File: config.mk
export PLATFORM = asap7
export DESIGN_NAME = pipe5_wb
export DESIGN_NICKNAME = d
export VERILOG_FILES = /design/src/rtl/pipe5_wb.sv
export SDC_FILE = /design/constraint.sdc
export NUM_CORES = 1
export LEC_CHECK = 0
export BUFFER_PORTS_ARGS = -buffer_cell BUFx2_ASAP7_75t_R
export CAP_MARGIN = 20
export CORE_MARGIN = 0.75
export CORE_UTILIZATION = 40
export CORNER = BC
export DETAILED_ROUTE_END_ITERATION = 12
export SETUP_SLACK_MARGIN = 2.0
export SLEW_MARGIN = 5
export SYNTH_ARGS = -nofsm -noshare
export SYNTH_HDL_FRONTEND = slang
export SYNTH_SLANG_ARGS = --single-unit
File: constraint.sdc
# times in ps, capacitances in fF
create_clock -name clk -period 260 [get_ports clk]
set_clock_uncertainty 20 [all_clocks]
set_input_delay 39 -clock clk [delete_from_list [all_inputs] [get_ports clk]]
set_output_delay 39 -clock clk [all_outputs]
set_load 1 [all_outputs]
File: src/rtl/pipe5_wb.sv
// Writeback stage: latches the memory-stage bundle, drives the regfile write port, owns HI/LO
// and turns a committed exception vector into a one-cycle flush. Optional trace: PIPE5_DEBUG_TRACE_EN.
module pipe5_wb #(
    parameter int          EX_W     = 6,
    parameter logic [31:0] HILO_RST = 32'h0
) (
    input  logic            clk,
    input  logic            resetn,
    input  logic            valid,
    output logic            allow_in,
    input  logic [EX_W-1:0] ex,
    input  logic [31:0]     pc,
    input  logic [4:0]      dest,
    input  logic [31:0]     ctrl_info,
    input  logic [31:0]     ctrl_info2,
    input  logic [31:0]     wb_value,
    input  logic [31:0]     div_quotient,
    input  logic [31:0]     div_remainder,
    input  logic            div_complete,
    input  logic [31:0]     cp0_rdata,
    output logic [4:0]      cp0_raddr,
    output logic [EX_W-1:0] pipe5_ex,
    output logic            flush,
    output logic [31:0]     flush_pc,
    output logic            rf_we,
    output logic [4:0]      rf_waddr,
    output logic [31:0]     rf_wdata,
    output logic            wb_valid,
    output logic [4:0]      wb_dest
`ifdef PIPE5_DEBUG_TRACE_EN
    ,
    output logic [31:0]     debug_wb_pc,
    output logic [3:0]      debug_wb_rf_wen,
    output logic [4:0]      debug_wb_rf_wnum,
    output logic [31:0]     debug_wb_rf_wdata,
    output logic [31:0]     retire_cnt
`endif
);

    logic            r_valid_p1;
    logic [EX_W-1:0] r_ex_p1;
    logic [31:0]     r_pc_p1;
    logic [4:0]      r_dest_p1;
    logic            r_reg_we_p1;
    logic            r_mfc0_p1;
    logic            r_mflo_p1;
    logic            r_mfhi_p1;
    logic            r_mtlo_p1;
    logic            r_mthi_p1;
    logic            r_div_p1;
    logic [31:0]     r_wb_value_p1;
    logic [31:0]     r_quot_p1;
    logic [31:0]     r_rem_p1;
    logic            r_div_done_p1;
    logic [31:0]     r_hi;
    logic [31:0]     r_lo;

    logic            w_exc;
    logic            w_commit;
    logic            w_unused_ctrl;

    assign w_unused_ctrl = &{1'b0, ctrl_info[31:28], ctrl_info[26:0],
                             ctrl_info2[31:15], ctrl_info2[9], ctrl_info2[7:0]};

    // Memory -> writeback boundary; a bundle arriving during a flush is dropped
    always_ff @(posedge clk or negedge resetn) begin
        if (!resetn) begin
            r_valid_p1    <= 1'b0;
            r_ex_p1       <= '0;
            r_pc_p1       <= '0;
            r_dest_p1     <= '0;
            r_reg_we_p1   <= 1'b0;
            r_mfc0_p1     <= 1'b0;
            r_mflo_p1     <= 1'b0;
            r_mfhi_p1     <= 1'b0;
            r_mtlo_p1     <= 1'b0;
            r_mthi_p1     <= 1'b0;
            r_div_p1      <= 1'b0;
            r_wb_value_p1 <= '0;
            r_quot_p1     <= '0;
            r_rem_p1      <= '0;
            r_div_done_p1 <= 1'b0;
        end else begin
            r_valid_p1 <= valid & ~w_exc;
            if (valid) begin
                r_ex_p1       <= ex;
                r_pc_p1       <= pc;
                r_dest_p1     <= dest;
                r_reg_we_p1   <= ctrl_info[27];
                r_mfc0_p1     <= ctrl_info2[8];
                r_mflo_p1     <= ctrl_info2[10];
                r_mfhi_p1     <= ctrl_info2[11];
                r_mtlo_p1     <= ctrl_info2[12];
                r_mthi_p1     <= ctrl_info2[13];
                r_div_p1      <= ctrl_info2[14];
                r_wb_value_p1 <= wb_value;
                r_quot_p1     <= div_quotient;
                r_rem_p1      <= div_remainder;
                r_div_done_p1 <= div_complete;
            end
        end
    end

    assign w_exc    = r_valid_p1 & (|r_ex_p1);
    assign w_commit = r_valid_p1 & ~w_exc;

    // Architectural HI/LO; a DIV without a finished result leaves both untouched
    always_ff @(posedge clk or negedge resetn) begin
        if (!resetn) begin
            r_hi <= HILO_RST;
            r_lo <= HILO_RST;
        end else if (w_commit) begin
            if (r_div_p1) begin
                if (r_div_done_p1) begin
                    r_lo <= r_quot_p1;
                    r_hi <= r_rem_p1;
                end
            end else if (r_mthi_p1) begin
                r_hi <= r_wb_value_p1;
            end else if (r_mtlo_p1) begin
                r_lo <= r_wb_value_p1;
            end
        end
    end

    always_comb begin
        rf_wdata = r_wb_value_p1;
        if (r_mfhi_p1)
            rf_wdata = r_hi;
        else if (r_mflo_p1)
            rf_wdata = r_lo;
        else if (r_mfc0_p1)
            rf_wdata = cp0_rdata;
    end

    assign allow_in  = 1'b1;
    assign cp0_raddr = r_dest_p1;
    assign pipe5_ex  = r_valid_p1 ? r_ex_p1 : '0;
    assign flush     = w_exc;
    assign flush_pc  = r_pc_p1;
    assign rf_we     = w_commit & r_reg_we_p1 & (r_dest_p1 != 5'd0);
    assign rf_waddr  = r_dest_p1;
    assign wb_valid  = r_valid_p1;
    assign wb_dest   = (r_valid_p1 & r_reg_we_p1 & ~w_exc) ? r_dest_p1 : 5'd0;

`ifdef PIPE5_DEBUG_TRACE_EN
    logic [31:0] r_retire_cnt;

    always_ff @(posedge clk or negedge resetn) begin
        if (!resetn)
            r_retire_cnt <= '0;
        else if (w_commit)
            r_retire_cnt <= r_retire_cnt + 32'd1;
    end

    assign retire_cnt        = r_retire_cnt;
    assign debug_wb_pc       = r_pc_p1;
    assign debug_wb_rf_wen   = {4{rf_we}};
    assign debug_wb_rf_wnum  = rf_waddr;
    assign debug_wb_rf_wdata = rf_wdata;
`endif

endmodule

File: asap7_excerpts/config.mk
# Some lines of asap7/config.mk
# The design's config.mk overrides what is set with ?=.
export DONT_USE_CELLS          = *x1p*_ASAP7* *xp*_ASAP7*
export DONT_USE_CELLS          += SDF* ICG*
export IO_PLACER_H             ?= M4
export IO_PLACER_V             ?= M5
export PLACE_DENSITY ?= 0.60
export MIN_ROUTING_LAYER       ?= M2
export MIN_CLK_ROUTING_LAYER   ?= M4
export MAX_ROUTING_LAYER       ?= M7
File: asap7_excerpts/tech.lef
# Some lines of asap7/lef/asap7_tech_1x_201209.lef
LAYER M2
  TYPE ROUTING ;
  DIRECTION HORIZONTAL ;
  WIDTH 0.018 ;
  PITCH 0.045 0.036 ;
END M2
LAYER M3
  TYPE ROUTING ;
  DIRECTION VERTICAL ;
  PITCH 0.036 ;
  WIDTH 0.018 ;
END M3
LAYER M4
  TYPE ROUTING ;
  DIRECTION HORIZONTAL ;
  PITCH 0.048 ;
  WIDTH 0.024 ;
END M4
LAYER M5
  TYPE ROUTING ;
  DIRECTION VERTICAL ;
  PITCH 0.048 ;
  WIDTH 0.024 ;
END M5
LAYER M6
  TYPE ROUTING ;
  DIRECTION HORIZONTAL ;
  PITCH 0.064 ;
  WIDTH 0.032 ;
END M6
LAYER M7
  TYPE ROUTING ;
  DIRECTION VERTICAL ;
  PITCH 0.064 ;
  WIDTH 0.032 ;
  TYPE ROUTING ;
  DIRECTION VERTICAL ;
END M7
# Some lines of asap7/lef/asap7sc7p5t_28_R_1x_220121a.lef
SITE asap7sc7p5t
  CLASS CORE ;
  SIZE 0.054 BY 0.270 ;
END asap7sc7p5t
File: asap7_excerpts/setRC.tcl
# Some lines of asap7/setRC.tcl
# kohm/um and fF/um, for estimates until the routed wires are extracted.
set_layer_rc -layer M2 -resistance 4.62311E-02 -capacitance 1.84542E-01
set_layer_rc -layer M3 -resistance 3.63251E-02 -capacitance 1.53955E-01
set_layer_rc -layer M4 -resistance 2.03083E-02 -capacitance 1.89434E-01
set_layer_rc -layer M5 -resistance 1.93005E-02 -capacitance 1.71593E-01
set_layer_rc -layer M6 -resistance 1.18619E-02 -capacitance 1.76146E-01
set_layer_rc -layer M7 -resistance 1.25311E-02 -capacitance 1.47030E-01
set_wire_rc -signal -resistance 3.23151E-02 -capacitance 1.73323E-01
set_wire_rc -clock -resistance 5.13971E-02 -capacitance 1.44549E-01
File: asap7_excerpts/cells.lib
/* Excerpt of the cell library that the flow read, with its values unchanged. It holds, for a
   selection of cell families, the type with the most instances after synthesis (run 1). It also
   covers part of the worst setup path after layout (run 1). Some of that path's arcs have their
   delay table, in full. The other tables are samples, cut to their first index points. All files
   have the units and conditions of the first. Other cells, attributes and tables are omitted. */
/* asap7/lib/NLDM/asap7sc7p5t_AO_RVT_FF_nldm_211120.lib.gz */
library (asap7sc7p5t_AO_RVT_FF_nldm_211120) {
  delay_model : table_lookup;
  capacitive_load_unit (1,ff);
  leakage_power_unit : "1pW";
  time_unit : "1ps";
  voltage_unit : "1V";
  input_threshold_pct_fall : 50;
  input_threshold_pct_rise : 50;
  nom_temperature : 0;
  nom_voltage : 0.77;
  output_threshold_pct_fall : 50;
  output_threshold_pct_rise : 50;
  slew_lower_threshold_pct_fall : 10;
  slew_lower_threshold_pct_rise : 10;
  slew_upper_threshold_pct_fall : 90;
  slew_upper_threshold_pct_rise : 90;
  operating_conditions (PVT_0P77V_0C) {
    process : 1;
    temperature : 0;
    voltage : 0.77;
  }
  power_lut_template (power_template_7x7_x1) {
    variable_1 : input_transition_time;
    variable_2 : total_output_net_capacitance;
  }
  cell (AO21x1_ASAP7_75t_R) {
    area : 0.08748;
    leakage_power () {
      value : 82.0151;
    }
    pin (Y) {
      direction : output;
      function : "(A1 * A2) + (B)";
      max_capacitance : 46.08;
      internal_power () {
        related_pin : "B";
        when : "(!A1 * !A2)";
        rise_power (power_template_7x7_x1) {
          index_1 ("5, 10");
          index_2 ("0.72, 1.44");
          values ( \
            "0.124563, 0.130423", \
            "0.118582, 0.123404" \
          );
        }
      }
    }
    pin (A1) {
      direction : input;
      capacitance : 0.620008;
    }
    pin (A2) {
      direction : input;
      capacitance : 0.634173;
    }
    pin (B) {
      direction : input;
      capacitance : 0.634463;
    }
  }
}
/* asap7/lib/NLDM/asap7sc7p5t_INVBUF_RVT_FF_nldm_220122.lib.gz */
library (asap7sc7p5t_INVBUF_RVT_FF_nldm_211120) {
  lu_table_template (delay_template_7x7_x1) {
    variable_1 : input_net_transition;
    variable_2 : total_output_net_capacitance;
  }
  cell (BUFx16f_ASAP7_75t_R) {
    area : 0.32076;
    pin (Y) {
      direction : output;
      function : "A";
      max_capacitance : 737.28;
      timing () {
        related_pin : "A";
        timing_sense : positive_unate;
        timing_type : combinational;
        cell_fall (delay_template_7x7_x1) {
          index_1 ("5, 10, 20, 40, 80, 160, 320");
          index_2 ("11.52, 23.04, 46.08, 92.16, 184.32, 368.64, 737.28");
          values ( \
            "15.4053, 17.999, 22.4771, 30.6603, 46.48, 77.8722, 140.54", \
            "17.0879, 19.6877, 24.1562, 32.3542, 48.1781, 79.5709, 142.238", \
            "20.2969, 22.8944, 27.3679, 35.5631, 51.3847, 82.7892, 145.46", \
            "25.4701, 28.1617, 32.7089, 40.966, 56.8018, 88.1739, 150.842", \
            "32.6718, 35.5343, 40.2297, 48.6164, 64.4996, 96.0238, 158.592", \
            "42.729, 45.7778, 50.755, 59.3218, 75.3226, 106.664, 169.523", \
            "56.9283, 60.3808, 65.7906, 74.7823, 90.9031, 122.372, 184.651" \
          );
        }
      }
    }
    pin (A) {
      direction : input;
      capacitance : 2.5975;
    }
  }
}
/* asap7/lib/NLDM/asap7sc7p5t_OA_RVT_FF_nldm_211120.lib.gz */
library (asap7sc7p5t_OA_RVT_FF_nldm_211120) {
  lu_table_template (delay_template_7x7_x1) {
    variable_1 : input_net_transition;
    variable_2 : total_output_net_capacitance;
  }
  cell (OA21x2_ASAP7_75t_R) {
    area : 0.10206;
    pin (Y) {
      direction : output;
      function : "(A1 * B) + (A2 * B)";
      max_capacitance : 92.16;
      timing () {
        related_pin : "A2";
        timing_sense : positive_unate;
        timing_type : combinational;
        cell_rise (delay_template_7x7_x1) {
          index_1 ("5, 10, 20, 40, 80, 160, 320");
          index_2 ("1.44, 2.88, 5.76, 11.52, 23.04, 46.08, 92.16");
          values ( \
            "15.2143, 17.7537, 22.1247, 30.0631, 45.4002, 75.8248, 136.576", \
            "16.5926, 19.1316, 23.4977, 31.4478, 46.7988, 77.2226, 137.975", \
            "19.3188, 21.8512, 26.2193, 34.1652, 49.5141, 79.9477, 140.704", \
            "23.0486, 25.6471, 30.0836, 38.1596, 53.4996, 83.9296, 144.691", \
            "27.9889, 30.6304, 35.08, 43.1209, 58.5988, 89.0958, 149.844", \
            "34.1235, 36.9987, 41.5767, 49.6588, 64.9275, 95.4723, 156.282", \
            "41.4966, 44.7201, 49.645, 57.9895, 73.3779, 103.632, 164.604" \
          );
        }
      }
    }
    pin (A1) {
      direction : input;
      capacitance : 0.618357;
    }
    pin (A2) {
      direction : input;
      capacitance : 0.64849;
    }
    pin (B) {
      direction : input;
      capacitance : 0.636321;
    }
  }
}
/* asap7/lib/NLDM/asap7sc7p5t_SIMPLE_RVT_FF_nldm_211120.lib.gz */
library (asap7sc7p5t_SIMPLE_RVT_FF_nldm_250407) {
  cell (NOR2x1_ASAP7_75t_R) {
    area : 0.08748;
    cell_leakage_power : 45.8729;
    leakage_power () {
      value : 45.8729;
    }
    pin (Y) {
      direction : output;
      function : "(!A * !B)";
      max_capacitance : 46.08;
    }
    pin (A) {
      direction : input;
      capacitance : 1.08944;
    }
    pin (B) {
      direction : input;
      capacitance : 1.10419;
    }
  }
}
/* asap7/lib/NLDM/asap7sc7p5t_SEQ_RVT_FF_nldm_220123.lib */
library (asap7sc7p5t_SEQ_RVT_FF_nldm_220123) {
  power_lut_template (passive_power_template_7x1) {
    variable_1 : input_transition_time;
  }
  cell (DFFASRHQNx1_ASAP7_75t_R) {
    area : 0.37908;
    leakage_power () {
      value : 190.671;
    }
    pin (QN) {
      direction : output;
      function : "IQN";
      max_capacitance : 46.08;
    }
    pin (CLK) {
      direction : input;
      capacitance : 0.503152;
      internal_power () {
        when : "(!D * !RESETN * !SETN * !QN)";
        rise_power (passive_power_template_7x1) {
          index_1 ("5, 10, 20");
          values ( \
            "0.3345, 0.32966, 0.324972" \
          );
        }
      }
    }
    pin (D) {
      direction : input;
      capacitance : 0.623429;
    }
    pin (RESETN) {
      direction : input;
      capacitance : 0.802909;
    }
    pin (SETN) {
      direction : input;
      capacitance : 1.16446;
    }
    ff (IQN,IQNN) {
      clear : "!SETN";
      clocked_on : "CLK";
      next_state : "!D";
      preset : "!RESETN";
    }
  }
}
; ---- Cells and area after synthesis (run 1), for the excerpt's cell types
[synth_cells_by_type]
columns = cell_type, n, total_area_um2
row1 = AO21x1, 242, 21.170
row2 = DFFASRHQNx1, 212, 80.365
row3 = NOR2x1, 190, 16.621
row4 = OA21x2, 67, 6.838
row5 = other types (23), 374, 32.878
row6 = total, 1085, 157.872

; ---- Cell delays on the worst setup path of the routed design (run 1)
; With extracted wires. A load is pins plus wire; the timer also models wire resistance, so a delay can differ from the table's value at that load.
[layout_path_start]
path_kind = register to output
launch_clk_at_ps = 73.2
[layout_path_arcs]
columns = cell_type, pins, edges, input_wire_delay_ps, input_slew_ps, fanout, load_cap_fF, arc_delay_ps
row1 = DFFASRHQNx1, CLK->QN, rise->fall, 0.0, 11.9, 2, 2.11, 45.4
row2 = BUFx6f, A->Y, fall->fall, 0.1, 23.2, 4, 6.54, 19.0
row3 = BUFx6f, A->Y, fall->fall, 0.6, 9.9, 3, 6.76, 14.3
row4 = BUFx16f, A->Y, fall->fall, 2.3, 12.4, 5, 10.46, 16.8
row5 = NAND2x2, B->Y, fall->rise, 3.0, 12.9, 1, 0.70, 7.4
row6 = OA21x2, B->Y, rise->rise, 0.0, 13.6, 1, 0.85, 16.7
row7 = OA21x2, A2->Y, rise->rise, 0.0, 6.9, 1, 0.88, 14.7
row8 = AO21x1, A2->Y, rise->rise, 0.1, 7.3, 1, 0.92, 13.6
row9 = BUFx3, A->Y, rise->rise, 0.1, 9.3, 1, 1.81, 13.3
[layout_path_end]
arrival_ps = 240.9
required_ps = 201.0
slack_ps = -39.9

==> results of run 1 <==
[cells in the mapped netlist (all sizes together)]
master	count	area share [%]
DFFASRHQN	212	51
OR4	32	2.1
AND2	35	2.0
INV	43	1.3
OAI21	32	2.4
OA21	67	4.3
TIEHI	1	0.028
NAND2	68	3.8
AOI21	32	2.4
NOR3	1	0.10
OA211	1	0.074
AND3	32	1.8
OR3	1	0.055
AO21	243	13
NOR2	190	11
AND4	1	0.074
AND5	1	0.074
BUF	93	4.7
[final timing paths]
kind / endpoint / from / slack (ps) / cells past startpoint
setup / recovery: rf_wdata[1] / r_mfc0_p1 / -40 / 8
hold / removal: flush_pc[7] / valid / 1 / 4
setup reg to reg: r_lo[18] / r_ex_p1[0] / 23 / 7
hold reg to reg: r_lo[15] / r_lo[15] / 19 / 1
max in group asynchronous: r_lo[6] / resetn / 128 / 6
min in group asynchronous: flush_pc[9] / resetn / 5 / 5
[cell type report]
class	count	share of cell area, %
tie	213	3.74
inverter	43	0.795
sequential	212	32.2
tap	146	1.71
timing repair buffer	992	30.6
clock buffer	47	3.09
multi-input combinational	736	27.8
clock inverter	1	0.0292
[cell usage in the layout (no fill, tap or decap), drive strengths merged]
| cell type | Yosys | routed |
|---|---|---|
| AND5 | 1 | 1 |
| NOR2 | 190 | 190 |
| AO21 | 243 | 243 |
| AOI21 | 32 | 32 |
| OR3 | 1 | 1 |
| OAI21 | 32 | 32 |
| AND4 | 1 | 1 |
| OA21 | 67 | 67 |
| BUF | 93 | 1039 |
| NAND2 | 68 | 68 |
| INV | 43 | 44 |
| DFFASRHQN | 212 | 212 |
| OA211 | 1 | 1 |
| NOR3 | 1 | 1 |
| AND3 | 32 | 32 |
| OR4 | 32 | 32 |
| AND2 | 35 | 35 |
| TIEHI | 1 | 213 |
[cells by family after synthesis]
logic type | after synthesis | synth area share [%]
other | 1 | 0.0277
DFF | 212 | 50.9
AOI/OAI and AO/OA | 375 | 22.6
buffers and inverters | 136 | 5.97
and+or+nand+nor | 361 | 20.5
[worst min-delay path: stages]
cell and delay, ps:
BUFx2 12, BUFx6f 18, AO21x1 25, BUFx2 13
[sequential cells by signal, summed over array words and instances (netlist names)]
| name | flops |
|---|---|
| r_ex_p1 | 6 |
| cp0_raddr | 5 |
| r_quot_p1 | 32 |
| r_hi | 32 |
| r_wb_value_p1 | 32 |
| r_reg_we_p1 | 1 |
| r_mfhi_p1 | 1 |
| r_mflo_p1 | 1 |
| r_div_done_p1 | 1 |
| r_lo | 32 |
| r_mthi_p1 | 1 |
| r_div_p1 | 1 |
| r_mtlo_p1 | 1 |
| r_mfc0_p1 | 1 |
| r_rem_p1 | 32 |
| wb_valid | 1 |
| flush_pc | 32 |
[through the flow]
step	std cells	TNS, ps	util, %	power, mW
6_report	2390	-1317	63.8	3.79
4_1_cts	2069	-1381	57.5	3.65
3_3_place_gp	1661	0	48.4	2.26
2_1_floorplan	1297	0	-	2.02
5_1_grt	2390	-1744	63.8	3.90
3_5_place_dp	1661	0	48.4	2.26
[power by group through the flow]
stage	logic, mW	registers [mW]	clock network, mW
after floorplan	0.616	1.40	0
after global placement	0.829	1.43	0
after detailed placement	0.834	1.43	0
after CTS	1.01	1.41	1.24
after global routing	1.20	1.42	1.27
final	1.15	1.41	1.23
[layer usage]
layer	up-vias	track usage (%)	share of wire (%)
M1	5680	-	-
M6	0	0	0
M2	8113	26.0	35
M7	-	0	0
M5	0	2.32	3.4
M4	170	3.45	11
M3	1061	22.3	51
[timing repair]
| item | in CTS | in global routing |
|---|---|---|
| cloned | 6 | 1 |
| hold endpoints to repair | 359 | 148 |
| pin swaps | 11 | 13 |
| hold buffers | 346 | 315 |
| setup buffers | 8 | 6 |
| setup endpoints to repair | 39 | 41 |
| resized for setup | 33 | 25 |
==> results.py, run 1 <==
metrics = {
    "outcome": {
        "status": "finished with violations",
        "violations": "setup timing",
    },
    "timing": {
        "fin_crit_ps": 300,
        "tightest_slew_ps": 148,
        "fmax_mhz": 3330,
        "whs_ps": 1.18,
        "hold_viol": 0,
        "setup_viol": 39,
        "slew_headroom_pct": 53.6,
        "drv_slew": 0,
        "worst_slack_ps": -39.9,
        "grt_setup_unrepaired": "yes",
        "finalCritPeriodShare_pct": 115,
    },
    "power_and_ir_drop": {
        "combPwrFrac_pct": 30.3,
        "clock_power_share_pct": 32.4,
        "max-vdd-ir-drop_v": 0.00444,
        "pwr_density_cell_nw_per_um2": 15200,
        "p_sw_share_pct": 30.1,
        "leakage_nw": 122,
        "power.internal_mw": 2.65,
        "power_frac_seq_pct": 37.3,
        "power_switching_mw": 1.14,
    },
    "floorplanning": {
        "core_um2": 391,
        "die_area_um2": 457,
        "start_util_pct": 40.4,
        "die_w_um": 21.4,
        "die_h_um": 21.4,
        "rows": 73,
        "ios": 328,
    },
    "setup_path": {
        "required_ps": 201,
        "cp_max_fo": 5,
        "cp_cell_sequence": "BUFx6f, BUFx6f, BUFx16f, NAND2x2, OA21x2, OA21x2, AO21x1, BUFx3",
        "cpMaxStageDelayCell": "DFFASRHQNx1",
        "path_class": "register to output pin",
        "cp-start-kind": "register",
        "critPathTopFamily": "buffers and inverters",
        "arrival_ps": 241,
        "end_kind": "output pin",
        "critPathBufInv": 4,
        "crit_path_max_incr_delay_ps": 45,
    },
    "final_layout": {
        "drive_gt1_share_pct": 52.2,
        "syn2layout_area_growth_pct": 58.0,
        "diodes": 0,
        "nets": 2463,
        "final-seq-area_um2": 80.4,
        "nFillCells": 1917,
        "final_area_um2": 249,
        "multiInputGateArea_um2": 69.3,
    },
    "clock_network": {
        "cts.clk_slew.worst_paths_ps": 12,
        "clock_sinks": 212,
        "clk_latency_ps": 75,
        "htree_levels": 1,
        "cts_inserted_buffers": 26,
        "cts_tree": "built",
        "clockRootBuffer": "BUFx4",
        "clk_path_buf_depth": 3,
    },
    "worst_hold_path": {
        "hold_class": "input pin to register",
    },
    "route": {
        "m4WireLength_um": 510,
        "dr.pass1.iters": 4,
        "drc": 0,
        "wl_m3_um": 2430,
        "dr_total_vias": 15000,
        "vias_per_cell": 6.29,
        "drt-m2-wl_um": 1660,
        "wl_per_cell_um": 1.99,
        "ant_nets": 0,
        "wirelength_um": 4770,
        "dr.first_iter.drc_count": 229,
    },
    "synthesis": {
        "synth-seq-cells": 212,
        "synthesis.area_um2": 158,
        "syn_avg_cell_area_um2": 0.146,
        "synth.distinct_cells": 27,
        "yosys_warnings": 1,
        "syn_inst": 1085,
        "yosysSeqAreaShare_pct": 50.9,
    },
    "place": {
        "place_area_um2": 189,
        "io_buffers": 269,
        "post-place-ws_ps": 23.6,
        "globalplace.congestion": 0.557,
        "hpwl_um": 2650,
    },
    "global_route": {
        "grt_usage_pct": 11.0,
        "grt_max_degree": 65,
        "grt_pass1_vias": 12800,
        "grt-ovfl-total": 0,
        "grt_pass1_wl_um": 6510,
    },
    "job": {
        "max_cap_viol_count": 0,
    },
}
Note: power is estimated with default switching activity, not from simulation.
==> inputs of run 2 (changes only) <==
--- a/config.mk
+++ b/config.mk
@@ -11,6 +11,7 @@
 export CORE_UTILIZATION = 40
 export CORNER = BC
 export DETAILED_ROUTE_END_ITERATION = 12
+export RECOVER_POWER = 25
 export SETUP_SLACK_MARGIN = 2.0
 export SLEW_MARGIN = 5
 export SYNTH_ARGS = -nofsm -noshare
==> run 2 against run 1 <==
Effect of this change: largest cell class unchanged; die area unchanged; the run still ends with setup timing unresolved; clock-buffer cell count did not move; hold slack improved by 2.4 ps; critical path depth did not move; power is essentially flat; final cell count unchanged; clock power about the same; wire length about the same.
==> results.py, run 2 (same netlist as run 1, synthesis figures left out) <==
metrics = {
    "setup_path": {
        "critPathTopFamily": "buffers and inverters",
        "crit_path_max_incr_delay_ps": 45,
        "rr_worst_depth": 7,
        "cp_max_fo": 5,
        "critPathBufInv": 4,
        "r2r_slack_ps": 23,
        "r2r-end": "r_lo[18]",
        "cp-start-kind": "register",
        "cpMaxStageDelayCell": "DFFASRHQNx1",
        "reg2reg_from": "r_ex_p1[0]",
        "cp_cell_sequence": "BUFx6f, BUFx6f, BUFx16f, NAND2x2, OA21x2, OA21x2, AO21x1, BUFx3",
        "required_ps": 201,
        "arrival_ps": 243,
        "path_class": "register to output pin",
        "end_kind": "output pin",
    },
    "outcome": {
        "status": "finished with violations",
        "violations": "setup timing",
    },
    "timing": {
        "worst_slack_ps": -42.3,
        "drv_slew": 0,
        "fin_crit_ps": 302,
        "finalCritPeriodShare_pct": 116,
        "fmax_mhz": 3310,
        "whs_ps": 3.55,
        "hold_viol": 0,
        "slew_headroom_pct": 56.1,
        "setup_viol": 39,
        "tightest_slew_ps": 140,
        "grt_setup_unrepaired": "yes",
    },
    "route": {
        "drc": 0,
        "wl_m3_um": 2430,
        "ant_nets": 0,
        "drt-m2-wl_um": 1680,
        "vias_per_cell": 6.30,
        "dr.first_iter.drc_count": 266,
        "dr.pass1.iters": 4,
        "wl_per_cell_um": 2.00,
        "dr_total_vias": 15100,
        "m4WireLength_um": 500,
        "wirelength_um": 4770,
    },
    "final_layout": {
        "layout_commonest_cell": "BUFx2",
        "syn2layout_area_growth_pct": 57.8,
        "final_cells": 2390,
        "nets": 2463,
        "drive_gt1_share_pct": 52.2,
        "final_area_um2": 249,
        "multiInputGateArea_um2": 69.3,
        "diodes": 0,
        "nFillCells": 1922,
        "final_cell_mix": "BUFx2 (923), AO21x1 (242), TIEHIx1 (213)",
        "final-seq-area_um2": 80.4,
    },
    "clock_network": {
        "cts_tree": "built",
        "clk_path_buf_depth": 3,
        "cts_inserted_buffers": 26,
        "htree_levels": 1,
        "clock_sinks": 212,
        "cts.clk_slew.worst_paths_ps": 12,
        "clk_latency_ps": 75,
        "clockRootBuffer": "BUFx4",
    },
    "global_route": {
        "grt_usage_pct": 11.0,
        "grt.m3_usage_pct": 22.3,
        "grt_pass1_wl_um": 6510,
        "grt-ovfl-total": 0,
        "grt_max_degree": 65,
        "grt-busiest-layer": "M2",
        "m4_usage_pct": 3.45,
        "use_m2_pct": 26.0,
        "grt_pass1_vias": 12800,
    },
    "place": {
        "place_inst": 1661,
        "globalplace.congestion": 0.557,
        "place_area_um2": 189,
        "post-place-ws_ps": 23.6,
        "hpwl_um": 2650,
        "io_buffers": 269,
    },
    "floorplanning": {
        "die_area_um2": 457,
        "die_h_um": 21.4,
        "start_util_pct": 40.4,
        "die_w_um": 21.4,
        "ios": 328,
        "rows": 73,
        "core_um2": 391,
    },
    "power_and_ir_drop": {
        "power_mw": 3.79,
        "leakage_nw": 122,
        "pwr_density_cell_nw_per_um2": 15200,
        "max-vdd-ir-drop_v": 0.00443,
    },
    "worst_hold_path": {
        "min_path_cells": 4,
        "hold_class": "input pin to register",
        "min-delay-start": "valid",
        "holdPathEnd": "flush_pc[7]",
    },
    "job": {
        "max_cap_viol_count": 0,
    },
}
-- run 2: layout make-up --
class,count,area share [%]
tie,213,3.74
clock buffer,47,3.09
timing repair buffer,992,30.6
sequential,212,32.3
tap,146,1.71
inverter,43,0.796
clock inverter,1,0.0293
multi-input combinational,736,27.8
-- run 2: power by group --
| part | leakage, nW | switching [mW] | internal, mW | total [mW] |
|---|---|---|---|---|
| combinational | 91.2 | 0.485 | 0.660 | 1.15 |
| clock | 6.76 | 0.466 | 0.764 | 1.23 |
| sequential | 24.1 | 0.189 | 1.22 | 1.41 |
-- run 2: worst min-delay path: cells and delay by family --
family | cells | cell delay, ps
AO/OA/AOI/OAI | 1 | 25
buffers and inverters | 3 | 45
-- run 2: worst max-delay path by stage --
stage / from / end / slack (ps) / cells past startpoint
2_1_floorplan: r_ex_p1[1] / rf_we / 56 / 5
3_3_place_gp: r_mfc0_p1 / rf_wdata[29] / 26 / 6
3_5_place_dp: r_mfc0_p1 / rf_wdata[29] / 24 / 6
4_1_cts: r_mfc0_p1 / rf_wdata[3] / -41 / 8
5_1_grt: r_mfc0_p1 / rf_wdata[1] / -51 / 8
6_report: r_mfc0_p1 / rf_wdata[1] / -42 / 8
-- run 2: metrics by stage --
stage / TNS (ps) / util [%]
final: -1330 / 63.8
after floorplan: 0 / -
after CTS: -1381 / 57.5
after detailed placement: 0 / 48.4
after global routing: -1744 / 63.8
after global placement: 0 / 48.4
-- run 2: timing repair --
action                                  in CTS  in global routing
endpoints found under the hold margin      359                148
gates resized for setup                     33                 25
gates cloned                                 6                  1
pin swaps                                   11                 13
endpoints found under the setup margin      39                 41
setup buffers                                8                  6
hold buffers                               346                315
-- run 2: per-layer routing --
| metal | up-vias | share of wire [%] |
|---|---|---|
| M1 | 5680 | - |
| M2 | 8168 | 35 |
| M3 | 1034 | 51 |
| M4 | 170 | 10 |
| M5 | 0 | 3.4 |
| M6 | 0 | 0 |
| M7 | - | 0 |
